<file path="config.mk">
export PLATFORM = asap7
export DESIGN_NAME = rej_sampler_gen
export DESIGN_NICKNAME = d
export VERILOG_FILES = /design/src/rtl/keygen_pkg.sv /design/src/rtl/rej_candidate_eval.sv /design/src/rtl/rej_sampler_gen.sv
export SDC_FILE = /design/constraint.sdc
export NUM_CORES = 2
export LEC_CHECK = 0
export BUFFER_PORTS_ARGS = -buffer_cell BUFx2_ASAP7_75t_R
export CORE_MARGIN = 1
export CORE_UTILIZATION = 54
export CORNER = TC
export DETAILED_ROUTE_END_ITERATION = 8
export GPL_TIMING_DRIVEN = 0
export HOLD_SLACK_MARGIN = 5.0
export PLACE_DENSITY_LB_ADDON = 0.12
export SYNTH_ARGS = -nofsm -noshare
export SYNTH_HDL_FRONTEND = slang
export SYNTH_SLANG_ARGS = --single-unit
</file>
<file path="constraint.sdc">
# times in ps, capacitances in fF
create_clock -name clk -period 340 [get_ports clk]
set_input_delay 17 -clock clk [delete_from_list [all_inputs] [get_ports clk]]
set_output_delay 17 -clock clk [all_outputs]
set_load 2 [all_outputs]
</file>
<file path="src/rtl/keygen_pkg.sv">
// keygen_pkg: shared encodings and default constants for the key-generation samplers
package keygen_pkg;

   typedef enum logic [1:0] {
      MODE_UNIFORM = 2'b00,
      MODE_ETA2    = 2'b01,
      MODE_ETA4    = 2'b10,
      MODE_RSVD    = 2'b11
   } mode_t;

   typedef enum logic [2:0] {
      S_IDLE,
      S_REQ,
      S_WAIT_BLK,
      S_PROCESS,
      S_DONE
   } state_t;

   localparam int KG_Q       = 8380417;
   localparam int KG_N_COEFF = 256;

endpackage

</file>
<file path="src/rtl/rej_candidate_eval.sv">
// rej_candidate_eval: combinational accept test and value mapping for one sampler candidate
module rej_candidate_eval
   import keygen_pkg::*;
#(
   parameter int CHUNK_BITS = 24,
   parameter int COEFF_W    = 23,
   parameter int Q          = KG_Q
) (
   input  mode_t                  mode,
   input  logic [CHUNK_BITS-1:0]  raw,
   output logic                   accept,
   output logic [COEFF_W-1:0]     value
);

   localparam logic [COEFF_W-1:0] QW = COEFF_W'(Q);

   logic [3:0]         b;
   logic [2:0]         m5;
   logic [COEFF_W-1:0] u;
   logic [COEFF_W-1:0] e;
   logic [COEFF_W-1:0] d;
   logic               unused_bits;

   assign unused_bits = ^raw[CHUNK_BITS-1:COEFF_W];

   // eta value is e - d, wrapped to Q + e - d when negative
   always_comb begin
      b      = raw[3:0];
      m5     = 3'(b % 4'd5);
      u      = raw[COEFF_W-1:0];
      e      = (mode == MODE_ETA2) ? COEFF_W'(2) : COEFF_W'(4);
      d      = (mode == MODE_ETA2) ? COEFF_W'(m5) : COEFF_W'(b);
      accept = (mode == MODE_UNIFORM) ? (u < QW) :
               (mode == MODE_ETA2)    ? (b != 4'd15) :
               (mode == MODE_ETA4)    ? (b < 4'd9) : 1'b0;
      value  = (mode == MODE_UNIFORM) ? u : (d <= e) ? e - d : QW + e - d;
   end

endmodule

</file>
<file path="src/rtl/rej_sampler_gen.sv">
// rej_sampler_gen: rejection sampler turning squeezed blocks into N_COEFF coefficients mod Q
module rej_sampler_gen
   import keygen_pkg::*;
#(
   parameter int BLOCK_BITS = 1344,
   parameter int CHUNK_BITS = 24,
   parameter int COEFF_W    = 23,
   parameter int Q          = KG_Q,
   parameter int N_COEFF    = KG_N_COEFF
) (
   input  logic                         clk,
   input  logic                         rst_n,
   input  logic                         i_start,
   input  logic [1:0]                   i_mode,
   output logic                         o_busy,
   output logic                         o_blk_req,
   input  logic                         i_blk_valid,
   output logic                         o_blk_ready,
   input  logic [BLOCK_BITS-1:0]        i_blk_data,
   output logic                         o_coeff_valid,
   input  logic                         i_coeff_ready,
   output logic [COEFF_W-1:0]           o_coeff_data,
   output logic [$clog2(N_COEFF)-1:0]   o_coeff_idx,
   output logic                         o_done
);

   localparam int IW = $clog2(N_COEFF);
   localparam int PW = $clog2(BLOCK_BITS + 1);

   state_t                state, state_nx;
   mode_t                 mode_q;
   logic [BLOCK_BITS-1:0] buf_q;
   logic [PW-1:0]         ptr;
   logic [PW:0]           stride;
   logic [PW:0]           ptr_nx;
   logic                  acc;
   logic [COEFF_W-1:0]    val;
   logic                  hs, stall, last, blk_end, start_ok, eval_en;

   rej_candidate_eval #(
      .CHUNK_BITS (CHUNK_BITS),
      .COEFF_W    (COEFF_W),
      .Q          (Q)
   ) u_eval (
      .mode   (mode_q),
      .raw    (buf_q[CHUNK_BITS-1:0]),
      .accept (acc),
      .value  (val)
   );

   // handshake, stall and end-of-block decisions for the current cycle
   always_comb begin
      stride   = (mode_q == MODE_UNIFORM) ? (PW+1)'(CHUNK_BITS) : (PW+1)'(4);
      ptr_nx   = {1'b0, ptr} + stride;
      hs       = o_coeff_valid && i_coeff_ready;
      stall    = o_coeff_valid && !i_coeff_ready;
      last     = hs && (o_coeff_idx == IW'(N_COEFF - 1));
      blk_end  = ptr_nx > (PW+1)'(BLOCK_BITS);
      start_ok = i_start && (i_mode != MODE_RSVD);
      eval_en  = (state == S_PROCESS) && !last && !stall && !blk_end;
   end

   // state register
   always_ff @(posedge clk) begin
      if (!rst_n) state <= S_IDLE;
      else        state <= state_nx;
   end

   // next state and state-decoded outputs; last handshake wins over block end
   always_comb begin
      state_nx    = state;
      o_busy      = (state == S_REQ) || (state == S_WAIT_BLK) || (state == S_PROCESS);
      o_blk_req   = (state == S_REQ);
      o_blk_ready = (state == S_WAIT_BLK);
      o_done      = (state == S_DONE);
      case (state)
         S_IDLE:     state_nx = start_ok ? S_REQ : S_IDLE;
         S_REQ:      state_nx = S_WAIT_BLK;
         S_WAIT_BLK: state_nx = i_blk_valid ? S_PROCESS : S_WAIT_BLK;
         S_PROCESS:  state_nx = last ? S_DONE : stall ? S_PROCESS : blk_end ? S_REQ : S_PROCESS;
         S_DONE:     state_nx = S_IDLE;
         default:    state_nx = S_IDLE;
      endcase
   end

   // block buffer shifts out consumed bits so the candidate is always at bit 0
   always_ff @(posedge clk) begin
      if (!rst_n) begin
         mode_q        <= MODE_UNIFORM;
         buf_q         <= '0;
         ptr           <= '0;
         o_coeff_valid <= 1'b0;
         o_coeff_data  <= '0;
         o_coeff_idx   <= '0;
      end else begin
         if (state == S_IDLE && start_ok) begin
            mode_q      <= mode_t'(i_mode);
            o_coeff_idx <= '0;
         end
         if (state == S_WAIT_BLK && i_blk_valid) begin
            buf_q <= i_blk_data;
            ptr   <= '0;
         end else if (eval_en) begin
            buf_q <= buf_q >> stride;
            ptr   <= ptr_nx[PW-1:0];
         end
         if (hs) o_coeff_idx <= o_coeff_idx + IW'(1);
         o_coeff_valid <= (eval_en && acc) ? 1'b1 : hs ? 1'b0 : o_coeff_valid;
         if (eval_en && acc) o_coeff_data <= val;
      end
   end

endmodule

</file>
==> results.yml <==
setup_path:
  required_ps: 433
  end_kind: "flop"
  cp_max_fo: 10
  start_kind: "flop"
  arrival_ps: 507
  max_stage_delay_ps: 74
  crit_chain: "BUFx3 > AOI211x1 > OA211x2 > OA31x2 > OR3x2 > BUFx16f > BUFx3 > BUFx12f > BUFx12f > AO221x1 > OA211x2"
  path_class: "reg -> reg"
  critPathBufInv: 5
  crit_slowest_cell: "DFFHQNx2"
  critPathTopFamily: "compound AO/OA/AOI/OAI gates"
detailed_routing:
  routed_wl_um: 57500
  first_pass_iters: 6
  drtIter0Drc: 7043
  drc: 0
  antenna_left: 0
  vias_per_cell: 9.10
  route.vias.total: 159000
  wire_per_inst_um: 3.30
layout:
  syn_to_final_growth_pct: 34.8
  nFillCells: 11500
  drive_above_1_share_pct: 58.7
  final_cell_mix: "BUFx2, OA211x2, INVx1"
  final_common_cell: "BUFx2"
  n_antenna_cell: 0
  nNetsFinal: 18200
  final_cells: 17400
clock_tree:
  cts.sinks: 1390
  clk_latency_ps: 106
  cts_tree: "done"
  cts_max_level: 3
  cts_inserted_buffers: 83
  cts_buffer_depth: 3
  clk_pin_slew_worst_paths_ps: 17
  cts-root-buf: "BUFx16f"
synth:
  synthCells: 11200
  synthTopCellsByArea: "DFFHQNx1, OA211x2, AO221x1, AO21x1, NAND2x1"
  synth.cell_area_mm2: 0.00137
  ys_warn_count: 1
  synth_largest_area_cell: "DFFHQNx1"
  async_flop_share_pct: 0
  ys_types: 41
  ys_ff_latch: 1390
  synth-seq-area-share_pct: 29.7
  mappedNetlistNets: 12600
  synth_area_per_cell_um2: 0.122
  synth_top_area_share_pct: 29.7
  synth_ff_type: "DFFHQNx1"
global_route:
  grt_start_max_net_pins: 24
  grt_pass1_vias: 126000
  grt_pass1_wl_um: 74600
  grt_use_total_pct: 21.8
  grt-ovfl-total: 0
timing:
  setup_viol: 1379
  finalCriticalPeriod_ps: 414
  fin_crit_sh_pct: 122
  slew_viol_final: 0
  finalWorstSetupSlack_ps: -73.9
  rsz0062_at_grt: "true"
  worst_slew_margin_rel_pct: 69.0
  tightest_slew_ps: 99.3
  clock_skew_ps: 14.4
  fmax_mhz: 2420
  hold_viol_final: 0
run_status:
  violations: "negative setup slack"
  status: "finished, violations left"
run:
  maxCapViolCount: 0
power_and_ir_drop:
  powerDensity_mw_per_mm2: 10400
  p_leak_nw: 1800
  vdd_drop_max_mv: 7.73
place:
  pre_cts_slack_ps: -115
  placement.io_buffers: 1385
  hpwl_um: 39400
  dp_cells: 13200
  gp_congestion: 0.674
die:
  coreArea_mm2: 0.00252
  design.portCount: 1387
  placement_rows: 186
  fp.dieH_um: 52.3
  dieArea_mm2: 0.00274
  initial_core_util_pct: 54.1
  die_x_um: 52.3
worst_hold_path:
  hp-class: "in -> reg"
sequential cells by signal, indices dropped and copies added, names as in the netlist:
signal	cells
buf_q	1344
o_coeff_data	23
ptr	9
o_coeff_idx	8
state	3
mode_q	2
o_coeff_valid	1
through the flow:
step / cell area (um2) / TNS (ps) / utilization [%] / total power [W] / hold slack (ps)
detailed placement: 1480 / -128144 / 58.8 / 0.0131 / 50.3
global placement: 1480 / -122165 / 58.8 / 0.0131 / 50.6
CTS: 1740 / -67788 / 68.9 / 0.0184 / -41.9
global route: 1840 / -89690 / 73.0 / 0.0194 / 4.50
finish: 1840 / -81411 / 73.0 / 0.0191 / 6.73
floorplan: 1370 / -11491 / - / 0.0119 / 28.3
metal layers:
| metal | GRT usage, % | wire [um] | vias to the layer above |
|---|---|---|---|
| M1 | - | - | 53100 |
| M2 | 48.0 | 15200 | 78900 |
| M3 | 42.2 | 26300 | 22600 |
| M4 | 9.05 | 11700 | 3945 |
| M5 | 7.83 | 4100 | 174 |
| M6 | 0.0407 | 121 | 43 |
| M7 | 0.171 | 104 | - |
synth_stat cells (2+ instances only):
master    number
AND2x2        24
AND3x1        37
AND4x1        20
AND5x1        15
AO21x1      1374
AO221x1     1341
AO22x1         2
AO31x2         3
AO32x1         5
AOI211x1      14
AOI21x1        5
BUFx12f      101
BUFx2       1383
BUFx3         20
BUFx4f        11
BUFx6f         4
DFFHQNx1    1390
INVx1       1393
NAND2x1     1335
NAND3x1        4
NOR2x1        10
NOR3x1         4
OA211x2     2682
OA21x2        20
OA31x2         4
OA33x2         9
OAI21x1        4
OR2x2          6
OR3x1         11
OR4x1          6
report_power, final:
part / internal (W) / switching, W
logic: 0.00442 / 0.00370
clock network: 0.00296 / 0.00193
registers: 0.00571 / 0.000386
total: 0.0131 / 0.00602
worst paths after layout:
path         slack [ps]                 start  cells past startpoint                      end
max                 -74   ptr[2]$_SDFFE_PP0P_                     11  buf_q[568]$_SDFFE_PN0P_
min                   7       i_blk_data[175]                      5  buf_q[175]$_SDFFE_PN0P_
max reg2reg         -74   ptr[2]$_SDFFE_PP0P_                     11  buf_q[568]$_SDFFE_PN0P_
min reg2reg          59  ptr[10]$_SDFFE_PP0P_                      1     ptr[10]$_SDFFE_PP0P_
cell type report:
cell class                      count  area, um2  area share, %
Clock buffer                      135       45.1           2.45
Inverter                         1394       61.0           3.31
Timing Repair Buffer             5476        404           21.9
Tap cell                          560       16.3          0.886
Buffer                           1519        138           7.51
Clock inverter                     18       2.03          0.110
Sequential cell                  1390        405           22.0
Multi-Input combinational cell   6945        770           41.8
tightest hold or removal path: stages:
cell and delay (ps):
BUFx2 19, BUFx2 19, BUFx2 17, AO21x1 21, OA211x2 31
cells by family after synthesis:
kind of cell	count (synthesis)	synth area share, %
AOI/OAI and AO/OA	5468	46.7
xor gates and xnor gates	1	0.0117
and+or+nand+nor	1476	9.56
DFF	1390	29.7
buffers and inverters	2913	14.0
repair_timing:
action	in CTS	in global routing
endpoints found under the setup margin	1379	1379
endpoints found under the hold margin	1362	1333
hold buffers	2680	1354
cloned	19	4
setup buffers	26	8
pin swaps	9	3
gates resized for setup	289	105
Power figures use the tool's default switching activity.
